[config.mk]
export PLATFORM = ihp-sg13g2
export DESIGN_NAME = pu_mux_bank
export DESIGN_NICKNAME = d
export VERILOG_FILES = /design/src/rtl/pu_mux_bank.sv
export SDC_FILE = /design/constraint.sdc
export NUM_CORES = 1
export LEC_CHECK = 0
export ABC_AREA = 1
export BUFFER_PORTS_ARGS = -buffer_cell sg13g2_buf_2
export CAP_MARGIN = 20
export CORE_MARGIN = 18
export CORE_UTILIZATION = 35
export DETAILED_ROUTE_END_ITERATION = 6
export PLACE_DENSITY_LB_ADDON = 0.25
export SLEW_MARGIN = 40
export SYNTH_ARGS = -nofsm -noshare
export SYNTH_HDL_FRONTEND = slang
export SYNTH_SLANG_ARGS = --single-unit
[constraint.sdc]
create_clock -name clk -period 2.5 [get_ports clk]
set_input_delay 0.375 -clock clk [delete_from_list [all_inputs] [get_ports clk]]
set_output_delay 0.375 -clock clk [all_outputs]
set_load 0.01 [all_outputs]
[src/rtl/pu_mux_bank.sv]
// ---------------------------------------------------------------------------
// pu_mux_bank
//
// Lane crossbar plus per-lane accumulator bank that sits in front of the
// processing-unit register file. One transfer carries LANES operand bytes.
// Every output lane selects any input lane. Depending on the transfer mode,
// the lane then does one of three things:
//   - passes the routed value through,
//   - loads the routed value into its accumulator, or
//   - adds the routed value into its accumulator, saturating at all-ones.
// Results are queued in a DEPTH-entry FIFO. Consumer back-pressure throttles
// the producer through in_ready.
//
// Pipeline:
//   accept edge -> S1 register (operands, selects, mode)
//   next edge   -> routed/accumulated result written to FIFO tail
//
// Ports:
//   clk        rising-edge clock
//   rst        synchronous active-high reset
//   in_valid   producer offers a transfer
//   in_ready   block can take a transfer (space reserved for S1 + FIFO)
//   vrd_i      LANES operands, lane k at [k*DW +: DW]
//   sel_i      per-output-lane source select, lane k at [k*SW +: SW]
//   mode_i     0/1 pass, 2 accumulate (saturating), 3 load
//   out_valid  FIFO head valid
//   out_ready  consumer takes the head
//   vrd_o      FIFO head data (zero when the FIFO is empty)
//   sat_o      sticky per-lane saturation flags
//   level_o    FIFO occupancy
// ---------------------------------------------------------------------------
module pu_mux_bank #(
  parameter int LANES = 4,
  parameter int DW    = 8,
  parameter int DEPTH = 8,
  parameter int SW    = $clog2(LANES)
) (
  input  logic                       clk,
  input  logic                       rst,
  input  logic                       in_valid,
  output logic                       in_ready,
  input  logic [LANES*DW-1:0]        vrd_i,
  input  logic [LANES*SW-1:0]        sel_i,
  input  logic [1:0]                 mode_i,
  output logic                       out_valid,
  input  logic                       out_ready,
  output logic [LANES*DW-1:0]        vrd_o,
  output logic [LANES-1:0]           sat_o,
  output logic [$clog2(DEPTH+1)-1:0] level_o
);

  localparam int LW = $clog2(DEPTH + 1);
  localparam int PW = $clog2(DEPTH);

  localparam logic [1:0] MODE_ACC  = 2'd2;
  localparam logic [1:0] MODE_LOAD = 2'd3;

  // Unsigned add with clamp to all-ones.
  // The MSB of the return value flags that the clamp was applied.
  function automatic logic [DW:0] sat_add(input logic [DW-1:0] a,
                                          input logic [DW-1:0] b);
    logic [DW:0] sum;
    sum = {1'b0, a} + {1'b0, b};
    if (sum[DW]) begin
      sat_add = {1'b1, {DW{1'b1}}};
    end else begin
      sat_add = sum;
    end
  endfunction

  // -------------------------------------------------------------------------
  // State
  // -------------------------------------------------------------------------
  logic                  s1_valid_q, s1_valid_d;
  logic [LANES*DW-1:0]   s1_vrd_q;
  logic [LANES*SW-1:0]   s1_sel_q;
  logic [1:0]            s1_mode_q;

  logic [DW-1:0]         acc_q [LANES];
  logic [DW-1:0]         acc_d [LANES];
  logic [LANES-1:0]      sat_q, sat_d;

  logic [LANES*DW-1:0]   mem_q [DEPTH];
  logic [PW-1:0]         wr_ptr_q, wr_ptr_d;
  logic [PW-1:0]         rd_ptr_q, rd_ptr_d;
  logic [LW-1:0]         level_q, level_d;

  // -------------------------------------------------------------------------
  // Handshake
  // -------------------------------------------------------------------------
  logic accept;
  logic push;
  logic pop;

  // The S1 entry already counts against FIFO space.
  // This means its push on the following edge can never overflow the FIFO.
  // A pop in the current cycle is deliberately not credited here.
  // That keeps in_ready a function of registered state only.
  assign in_ready  = !rst &&
                     (({1'b0, level_q} + {{LW{1'b0}}, s1_valid_q}) <
                      {1'b0, LW'(DEPTH)});
  assign out_valid = (level_q != '0);

  assign accept = in_valid && in_ready;
  assign push   = s1_valid_q;
  assign pop    = out_valid && out_ready;

  // -------------------------------------------------------------------------
  // S1 compute: crossbar, then per-lane pass / load / accumulate
  // -------------------------------------------------------------------------
  logic [DW-1:0]       in_lane [LANES];
  logic [DW-1:0]       route   [LANES];
  logic [DW:0]         add_w   [LANES];
  logic [LANES*DW-1:0] push_data;

  always_comb begin
    push_data = '0;
    sat_d     = sat_q;
    for (int k = 0; k < LANES; k++) begin
      in_lane[k] = s1_vrd_q[k*DW +: DW];
    end
    for (int k = 0; k < LANES; k++) begin
      route[k] = in_lane[s1_sel_q[k*SW +: SW]];
      add_w[k] = sat_add(acc_q[k], route[k]);
      acc_d[k] = acc_q[k];
      push_data[k*DW +: DW] = route[k];
      if (s1_valid_q) begin
        case (s1_mode_q)
          MODE_ACC: begin
            acc_d[k]              = add_w[k][DW-1:0];
            push_data[k*DW +: DW] = add_w[k][DW-1:0];
            if (add_w[k][DW]) begin
              sat_d[k] = 1'b1;
            end
          end
          MODE_LOAD: begin
            acc_d[k] = route[k];
            sat_d[k] = 1'b0;
          end
          default: begin
            // pass modes leave the accumulator and sat flag untouched
          end
        endcase
      end
    end
  end

  // -------------------------------------------------------------------------
  // FIFO pointers and occupancy
  // -------------------------------------------------------------------------
  always_comb begin
    wr_ptr_d   = push ? wr_ptr_q + PW'(1) : wr_ptr_q;
    rd_ptr_d   = pop  ? rd_ptr_q + PW'(1) : rd_ptr_q;
    level_d    = level_q;
    s1_valid_d = accept;
    case ({push, pop})
      2'b10:   level_d = level_q + LW'(1);
      2'b01:   level_d = level_q - LW'(1);
      default: level_d = level_q;
    endcase
  end

  // -------------------------------------------------------------------------
  // Control registers (reset)
  // -------------------------------------------------------------------------
  always_ff @(posedge clk) begin
    if (rst) begin
      s1_valid_q <= 1'b0;
      wr_ptr_q   <= '0;
      rd_ptr_q   <= '0;
      level_q    <= '0;
      sat_q      <= '0;
      for (int k = 0; k < LANES; k++) begin
        acc_q[k] <= '0;
      end
    end else begin
      s1_valid_q <= s1_valid_d;
      wr_ptr_q   <= wr_ptr_d;
      rd_ptr_q   <= rd_ptr_d;
      level_q    <= level_d;
      sat_q      <= sat_d;
      for (int k = 0; k < LANES; k++) begin
        acc_q[k] <= acc_d[k];
      end
    end
  end

  // -------------------------------------------------------------------------
  // Data registers (no reset; qualified by the valid/level state above)
  // -------------------------------------------------------------------------
  always_ff @(posedge clk) begin
    if (accept) begin
      s1_vrd_q  <= vrd_i;
      s1_sel_q  <= sel_i;
      s1_mode_q <= mode_i;
    end
    if (push && !rst) begin
      mem_q[wr_ptr_q] <= push_data;
    end
  end

  // -------------------------------------------------------------------------
  // Outputs
  // -------------------------------------------------------------------------
  // Gate the head with out_valid.
  // This keeps vrd_o at zero after reset, even though the storage itself is
  // never cleared.
  assign vrd_o   = out_valid ? mem_q[rd_ptr_q] : '0;
  assign sat_o   = sat_q;
  assign level_o = level_q;

endmodule

==> results of run 1 <==
==> layer usage <==
layer	global-route usage	wire length (um)
Metal2	0.183	38300
Metal5	0	42
Metal4	0.000602	2130
Metal3	0.141	37800
==> Yosys cell counts (all sizes together) <==
cell | instances | area (um2)
a21oi | 400 | 3700
nand2 | 380 | 3000
dfrbpq | 348 | 17000
buf | 225 | 2920
nor2 | 222 | 1630
o21ai | 218 | 1980
nand3 | 210 | 1910
inv | 168 | 1050
mux2 | 46 | 835
xnor2 | 40 | 581
nand2b | 34 | 314
a22oi | 33 | 358
nor3 | 14 | 163
a221oi | 5 | 72.6
xor2 | 5 | 72.6
and2 | 3 | 27.2
nor2b | 2 | 18.1
nor4 | 2 | 43.5
and3 | 1 | 12.7
tiehi | 1 | 7.26
==> flip-flops by register name, summed over array words and instances (netlist names), named ones only <==
name and cells:
acc_q 32, level_o 4, mem_q 256, push 1
rd_ptr_q 3, s1_mode_q 2, s1_sel_q 8, s1_vrd_q 32
sat_o 4, wr_ptr_q 3
==> through the flow <==
step / instances / power (mW) / utilization / hold WS [ps]
floorplan: 2704 / 13.9 / - / 257
global placement: 2824 / 15.7 / 0.376 / 276
detailed placement: 2824 / 15.8 / 0.376 / 277
CTS: 2882 / 20.9 / 0.402 / 216
global route: 2882 / 21.9 / 0.402 / 215
finish: 2882 / 20.7 / 0.402 / 271
==> what timing repair did <==
| action | CTS | global route |
|---|---|---|
| setup buffers | 0 | 7 |
| endpoints found under the setup margin | 0 | 164 |
| resized for setup | 0 | 15 |
==> how the worst max path moves through the flow <==
stage / startpoint / endpoint / cells after the start
after floorplan: s1_sel_q[4] / mem_q[3][21] / 22
final: s1_sel_q[4] / mem_q[3][22] / 14
after detailed placement: s1_sel_q[6] / mem_q[3][24] / 17
after CTS: s1_sel_q[6] / mem_q[5][27] / 17
after global routing: flip-flop / vrd_o[12] / 9
after global placement: s1_sel_q[6] / mem_q[6][27] / 17
==> report_power, final <==
part	internal (mW)	switching [mW]
registers	9.01	0.554
clock network	3.32	1.73
logic	2.04	4.09
==> cell families after synthesis <==
group,Yosys count
AND/OR/NAND/NOR,868
AO/OA/AOI/OAI,656
buffers and inverters,393
flip-flops,348
multiplexers,46
XOR/XNOR,45
other,1
==> final cells by class <==
cell class	count	area, um2
tie	348	2530
fill	6428	60600
clock buffer	57	2590
clock inverter	1	10.9
sequential	348	17100
timing repair buffer	345	2820
multi-input combinational	1615	14700
inverter	168	1050
==> worst register-to-register path: stages (launching register included) <==
cell and delay, ps:
dfrbpq_1 240, buf_8 120, buf_1 160, buf_1 190
buf_1 160, a21oi_1 100, o21ai_1 80, nand2_1 140
xnor2_1 160, nand2_2 60, nand3_1 90, nand2_2 90
nand3_1 400, nand3_1 120, nand2_1 60
==> reports/qor.yml, run 1 <==
outcome:
  outcome: "complete, no violations"
timing:
  tns_ps: 0
  fmax_ghz: 0.433
  worst_slew_margin_rel: 0.807
  hold_viol: 0
  drv_fanout: 0
  skew_ps: 10.3
  worst_slack_ps: 189
  final-setup-viol-count: 0
  finalCriticalPeriod_ps: 2310
  rsz0062_at_grt: "no"
  worst_slew_pin_slew_ps: 485
  finalMaxSlewViolations: 0
  fin_crit_sh: 0.924
setup_path:
  critPathLaunchType: "flip-flop"
  worstSetupPathType: "flip-flop to flip-flop"
  cp_slowest_cell: "nand3_1"
  timing.critical_path.buf_inv: 4
  rr_startpoint: "s1_sel_q[4]"
  crit_fanout: 8
  cp.arrival_ps: 2480
  required_ps: 2660
  crit_chain: "buf_8 > buf_1 > buf_1 > buf_1 > a21oi_1 > o21ai_1 > nand2_1 > xnor2_1 > nand2_2 > nand3_1 > nand2_2 > nand3_1 > nand3_1 > nand2_1"
  r2r_slack_ps: 190
  reg2reg_depth: 14
  critPathCaptureType: "flip-flop"
  path_delay_family: "simple AND/OR/NAND/NOR gates"
  critPathMaxStageDelay_ps: 400
  rr_endpoint: "mem_q[3][22]"
worst_hold_path:
  min_path_cells: 3
  worst_hold_path_type: "input pin to flip-flop"
  min-delay-start: "vrd_i[21]"
  min_to: "s1_vrd_q[21]"
placed_design:
  placed_cell_area_um2: 38100
  finalWeightedCongestion: 0.493
  portBuffers: 87
  pre_cts_slack_ps: 39.9
  dp_hpwl_um: 61500
power_and_ir_drop:
  ir_drop_uv: 9860
  power.density_nw_per_um2: 509
  p_leak_nw: 3970
floorplanning:
  fp.dieH_um: 355
  initial_core_util: 0.352
  io_pins: 88
  die_area_um2: 126000
  die_w_um: 355
  core_um2: 101000
  row_count: 84
  nWellTaps: 0
synth:
  yosysSeqAreaShare: 0.477
  syn_area_per_cell_um2: 15.2
  syn_area_um2: 35700
  ys_types: 33
  synth.ff_latch_count: 348
  synth_comb_area_leader: "simple AND/OR/NAND/NOR gates"
  synth-simple-area-share: 0.199
  synth_mux_area_frac: 0.0234
  synth-xor-area-share: 0.0183
  syn_inst: 2357
  yosys_warnings: 1
  synth-compound-area-share: 0.171
route:
  viasPerCell: 5.78
  antenna_left: 0
  dr_total_vias: 16700
  drc_errors: 0
  wl_per_cell_um: 27.2
  drt_pass1_iterations: 5
  drtIter0Drc: 809
  wl_um: 78300
job:
  cap_violations: 0
global_route:
  grt_max_degree: 9
  overflow: 0
  track_usage: 0.0800
  grt_pass1_vias: 17000
  grt_antenna_before_repair: 0
  grt_pass1_wl_um: 119000
clock_network:
  cts_tree: "built"
  cts.sinks: 348
  postCtsHoldBufs: 0
  cts_made_buffers: 53
  root_buffer: "buf_16"
  clockBufferDepth: 3
  path_clk_slew_ps: 30
  worstSkewPairLatency_ps: 290
  htreeDepth: 3
cells_and_area:
  antenna_cells: 0
  finish.instance_area_um2: 40800
  final_cell_mix: "a21oi_1, tiehi, dfrbpq_1"
  nets: 2925
  drive_gt1_frac: 0.103
  final_common_cell: "a21oi_1"
  syn_to_final_growth_pct: 14.2
(Power assumes the default switching activity.)
==> run 2, diff against run 1 <==
--- a/config.mk
+++ b/config.mk
@@ -8,9 +8,12 @@
 export ABC_AREA = 1
 export BUFFER_PORTS_ARGS = -buffer_cell sg13g2_buf_2
 export CAP_MARGIN = 20
+export CELL_PAD_IN_SITES_DETAIL_PLACEMENT = 1
+export CELL_PAD_IN_SITES_GLOBAL_PLACEMENT = 2
 export CORE_MARGIN = 18
 export CORE_UTILIZATION = 35
 export DETAILED_ROUTE_END_ITERATION = 6
+export MAX_ROUTING_LAYER = Metal4
 export PLACE_DENSITY_LB_ADDON = 0.25
 export SLEW_MARGIN = 40
 export SYNTH_ARGS = -nofsm -noshare
==> run 2 against run 1 <==
- utilization barely moved
- clock skew fell by 2.7 ps
- non-clock buffer count rose by 8
- first-iteration DRC count fell by 22%
- sequential power barely moved
- flip-flop and latch count did not move
- fmax fell by 0.44%
- wire length rose by 8.0%
- worst setup slack got worse by 10 ps
- die area did not move
- sequential share of layout area fell by 0.053 points
- largest power group unchanged
==> reports/qor.yml, run 2 (synthesis results as in run 1) <==
route:
  drc_errors: 0
  dr_total_vias: 16600
  wl_per_cell_um: 29.2
  drtIter0Drc: 635
  wl_metal4_um: 1430
  wl_um: 84500
  drt_pass1_iterations: 4
  viasPerCell: 5.76
  antenna_left: 0
  route.metal3.wl_um: 38800
  drt-metal2-wl_um: 44300
timing:
  finalCriticalPeriod_ps: 2320
  finalMaxSlewViolations: 0
  timing.hold.ws_ps: 265
  hold_viol: 0
  tns_ps: 0
  skew_ps: 7.59
  fmax_ghz: 0.431
  drv_fanout: 0
  worst_slew_pin_slew_ps: 455
  fin_crit_sh: 0.928
  worst_slew_margin_rel: 0.819
  final-setup-viol-count: 0
clock_network:
  cts_tree: "built"
  clockBufferDepth: 3
  path_clk_slew_ps: 30
  cts.sinks: 348
  worstSkewPairLatency_ps: 290
  root_buffer: "buf_16"
  cts_made_buffers: 53
  htreeDepth: 3
  postCtsHoldBufs: 0
worst_hold_path:
  worst_hold_path_type: "input pin to flip-flop"
outcome:
  outcome: "complete, no violations"
cells_and_area:
  reg.largest.list: "mem_q x256, acc_q x32, s1_vrd_q x32"
  antenna_cells: 0
  final_cell_mix: "a21oi_1, tiehi, dfrbpq_1"
  syn_to_final_growth_pct: 14.3
  final_common_cell: "a21oi_1"
  drive_gt1_frac: 0.103
  largest_register_ff_count: 256
  nets: 2933
  largest-register: "mem_q"
placed_design:
  dp_hpwl_um: 66500
  finalWeightedCongestion: 0.599
  portBuffers: 87
global_route:
  overflow: 0
  grt_antenna_before_repair: 0
  grt_pass1_wl_um: 129000
  grt_pass1_vias: 18100
  track_usage: 0.120
  grt_max_degree: 9
floorplanning:
  core_um2: 101000
  nWellTaps: 0
  initial_core_util: 0.352
  die_area_um2: 126000
  fp.dieH_um: 355
  io_pins: 88
  row_count: 84
  die_w_um: 355
setup_path:
  crit_chain: "buf_1 > buf_1 > buf_1 > o21ai_1 > nand2_2 > xnor2_1 > nand2_1 > nand2_2 > nand2_2 > nand2_2 > nand2_2 > nand3_1 > nand2_2 > buf_2 > nand3_1 > buf_1 > nand3_1 > nand2_1"
  critPathLaunchType: "flip-flop"
  critPathCaptureType: "flip-flop"
  critPathMaxStageDelay_ps: 260
  cp_slowest_cell: "dfrbpq_1"
  worstSetupPathType: "flip-flop to flip-flop"
  path_common_cell: "nand2_2"
  crit_fanout: 8
  cp.arrival_ps: 2490
  required_ps: 2670
power_and_ir_drop:
  p_total_mw: 20.8
  power.density_nw_per_um2: 509
  p_leak_nw: 3710
  ir_drop_uv: 9960
job:
  cap_violations: 0
==> run 2: power breakdown <==
group,switching [mW],internal (mW)
clock network,1.75,3.32
registers,0.554,9.00
logic,4.14,2.03
total,6.45,14.3
==> run 2: per-stage QoR <==
stage | utilization | cell area [um2] | worst slack (ps) | cells
floorplan | - | 38200 | 739 | 2704
global placement | 0.376 | 38100 | 180 | 2827
detailed placement | 0.376 | 38100 | 106 | 2827
CTS | 0.402 | 40700 | 64.4 | 2885
global route | 0.403 | 40800 | -1.45 | 2890
finish | 0.403 | 40800 | 179 | 2890
==> run 2: path summary, 6_finish.rpt <==
check | from | endpoint | slack [ps] | depth (start not counted)
worst min-delay path | sel_i[6] | s1_sel_q[6] | 260 | 3
worst max register to register | s1_sel_q[4] | mem_q[2][19] | 180 | 18
worst max-delay path | s1_sel_q[4] | mem_q[2][19] | 180 | 18
worst min register to register | sat_o[2] | sat_o[2] | 280 | 2
==> run 2: area by class of cell <==
class | instances | area (um2)
tie cells | 348 | 2530
flip-flops and latches | 348 | 17000
clock buffers | 57 | 2590
fillers | 7285 | 60500
multi-input cells | 1615 | 14700
clock inverters | 1 | 10.9
repair buffers | 353 | 2870
inverters | 168 | 1050
==> run 2: per-layer routing <==
metal	up-vias	global-route usage	share of wire
Metal1	8796	-	-
Metal2	7634	0.206	0.52
Metal3	205	0.146	0.46
Metal4	0	0.000970	0.017
Metal5	-	-	0
==> run 2: critical path, delay by kind of cell, from the launching register on <==
kind,cells,cell delay [ps]
AOI/OAI and AO/OA,1,190
buffers and inverters,5,780
xor gates and xnor gates,1,160
DFF,1,260
and+or+nand+nor,11,800
==> run 2: what timing repair did <==
action | CTS | global route
resized for setup | 0 | 10
setup buffers | 0 | 10
endpoints found under the setup margin | 0 | 147
==> run 3, diff against run 2 <==
--- a/config.mk
+++ b/config.mk
@@ -10,6 +10,7 @@
 export CAP_MARGIN = 20
 export CELL_PAD_IN_SITES_DETAIL_PLACEMENT = 1
 export CELL_PAD_IN_SITES_GLOBAL_PLACEMENT = 2
+export CORE_ASPECT_RATIO = 1.4
 export CORE_MARGIN = 18
 export CORE_UTILIZATION = 35
 export DETAILED_ROUTE_END_ITERATION = 6
==> constraint.sdc (replaced) <==
create_clock -name clk -period 2.1 [get_ports clk]
set_input_delay 0.315 -clock clk [delete_from_list [all_inputs] [get_ports clk]]
set_output_delay 0.315 -clock clk [all_outputs]
set_load 0.01 [all_outputs]
==> run 3 against run 2 <==
- register-to-register slack lost 90 ps
- non-clock buffer count grew 113
- total power grew 24%
- worst setup slack lost 85 ps
- combinational power grew 35%
- via count grew 1.9%
- clock skew grew 0.52 ps
- clock-buffer cell count is the same
- fmax grew 16%
- flip-flop and latch count is the same
- clock power grew 19%
- cell count grew 3.9%
==> reports/qor.yml, run 3 (synthesis results as in run 1) <==
outcome:
  outcome: "complete, no violations"
route:
  wl_per_cell_um: 28.6
  antenna_left: 0
  route.metal3.wl_um: 35400
  drtIter0Drc: 758
  dr_total_vias: 16900
  drt_pass1_iterations: 4
  wl_metal4_um: 2170
  wl_um: 85900
  viasPerCell: 5.64
  drt-metal2-wl_um: 48400
  drc_errors: 0
placed_design:
  dp_hpwl_um: 67200
  portBuffers: 87
  finalWeightedCongestion: 0.600
  pre_cts_slack_ps: -194
clock_network:
  cts_made_buffers: 53
  clockBufferDepth: 3
  postCtsHoldBufs: 0
  path_clk_slew_ps: 30
  cts.sinks: 348
  worstSkewPairLatency_ps: 290
  cts_tree: "built"
  root_buffer: "buf_16"
  htreeDepth: 3
power_and_ir_drop:
  ir_drop_uv: 9030
  p_total_mw: 25.7
  seqPwrFrac: 0.443
  p_int_mw: 17.8
  switching_share: 0.307
  comb_power_share: 0.323
  switchingPower_mw: 7.91
  p_leak_nw: 3590
  power.density_nw_per_um2: 602
  power_frac_clock: 0.234
setup_path:
  critPathLaunchType: "flip-flop"
  crit_fanout: 8
  required_ps: 2250
  crit_chain: "buf_1 > nand2_1 > nand3_1 > nand2_2 > xnor2_1 > nand2_1 > nand2_2 > nand2_2 > nand2_2 > nand2_2 > nand3_1 > nand3_1 > nand2_2 > nand2_2 > nand2_2 > nand2_2 > buf_1 > nand3_1 > buf_4 > nand3_1 > o21ai_1"
  worstSetupPathType: "flip-flop to flip-flop"
  path_common_cell: "nand2_2"
  critPathCaptureType: "flip-flop"
  critPathMaxStageDelay_ps: 240
  cp_slowest_cell: "dfrbpq_2"
  cp.arrival_ps: 2150
floorplanning:
  initial_core_util: 0.354
  die_area_um2: 127000
  core_um2: 101000
  io_pins: 88
  fp.dieH_um: 414
  row_count: 99
  nWellTaps: 0
  die_w_um: 306
global_route:
  grt_pass1_wl_um: 130000
  overflow: 0
  grt_max_degree: 9
  track_usage: 0.121
  grt_pass1_vias: 18000
  grt_antenna_before_repair: 0
cells_and_area:
  drive_gt1_frac: 0.150
  reg.largest.list: "mem_q x256, acc_q x32, s1_vrd_q x32"
  fin_util: 0.423
  syn_to_final_growth_pct: 19.6
  final_common_cell: "tiehi"
  largest_register_ff_count: 256
  largest-register: "mem_q"
  final_cell_mix: "tiehi, a21oi_1, dfrbpq_1"
  nets: 3046
  multi_input_area_um2: 15100
  n_fill_cell: 7205
  antenna_cells: 0
  regArea_um2: 17100
timing:
  finalCriticalPeriod_ps: 2010
  rsz0062_at_grt: "yes"
  final-setup-viol-count: 0
  worst_slack_ps: 93.3
  drv_fanout: 0
  finalMaxSlewViolations: 0
  worst_slew_pin_slew_ps: 474
  fin_crit_sh: 0.956
  hold_viol: 0
  fmax_ghz: 0.498
  skew_ps: 8.10
  worst_slew_margin_rel: 0.811
  timing.hold.ws_ps: 208
job:
  cap_violations: 0
worst_hold_path:
  worst_hold_path_type: "input pin to flip-flop"
## run 3: changes by cell type in the layout (fill, tap and decap cells not counted), moves of 10 or more
cell and change:
a21oi_1 -52, a21oi_2 +52, buf_1 +42, buf_2 +28, buf_8 +37, dfrbpq_1 -15
dfrbpq_2 +15, nand2_1 -10, nand2_2 +10
## run 3: power by group through the flow
stage / sequential [mW] / combinational (mW) / clock, mW
floorplan: 11.1 / 5.50 / 0
global placement: 11.4 / 7.58 / 0
detailed placement: 11.5 / 7.72 / 0
CTS: 11.4 / 7.82 / 6.12
global route: 11.5 / 9.35 / 6.39
finish: 11.4 / 8.31 / 6.03
## run 3: worst max-delay path, delay by kind of cell (launching register included)
family          cells  cell delay (ps)
flops               1              240
simple gates       16             1120
compound gates      1               70
buf+inv             3              320
xor+xnor            1              130
## run 3: cell type report
class,count,share of cell area
Clock buffer,57,0.0605
Clock inverter,1,0.000255
Inverter,168,0.0247
Multi-Input combinational cell,1615,0.352
Sequential cell,348,0.400
Tie cell,348,0.0591
Timing Repair Buffer,466,0.103
## run 3: final timing paths
kind                    start      endpoint  slack, ps  depth (start not counted)
setup / recovery  s1_sel_q[2]  mem_q[2][11]         90                         21
hold / removal       vrd_i[2]   s1_vrd_q[2]        210                          3
setup reg to reg  s1_sel_q[2]  mem_q[2][11]         90                         21
hold reg to reg      sat_o[0]      sat_o[0]        290                          2
## run 3: timing repair
| item | CTS | global route |
|---|---|---|
| pin swaps | 2 | 39 |
| hold endpoints to repair | 0 | 0 |
| setup endpoints to repair | 212 | 270 |
| setup buffers | 6 | 56 |
| gates resized for setup | 24 | 131 |
## run 3: through the flow
step | TNS (ps) | instance area, um2 | cells
after global routing | -3850 | 42700 | 3003
after global placement | -5390 | 38900 | 2884
after detailed placement | -12180 | 38900 | 2885
final | 0 | 42700 | 3003
after CTS | 0 | 41600 | 2948
after floorplan | 0 | 38200 | 2704
## run 3: routing by layer
layer | vias up | share of wire | global-route usage
Metal2 | 7712 | 0.56 | 0.225
Metal5 | - | 0 | -
Metal3 | 208 | 0.41 | 0.131
Metal1 | 9028 | - | -
Metal4 | 0 | 0.025 | 0.00317
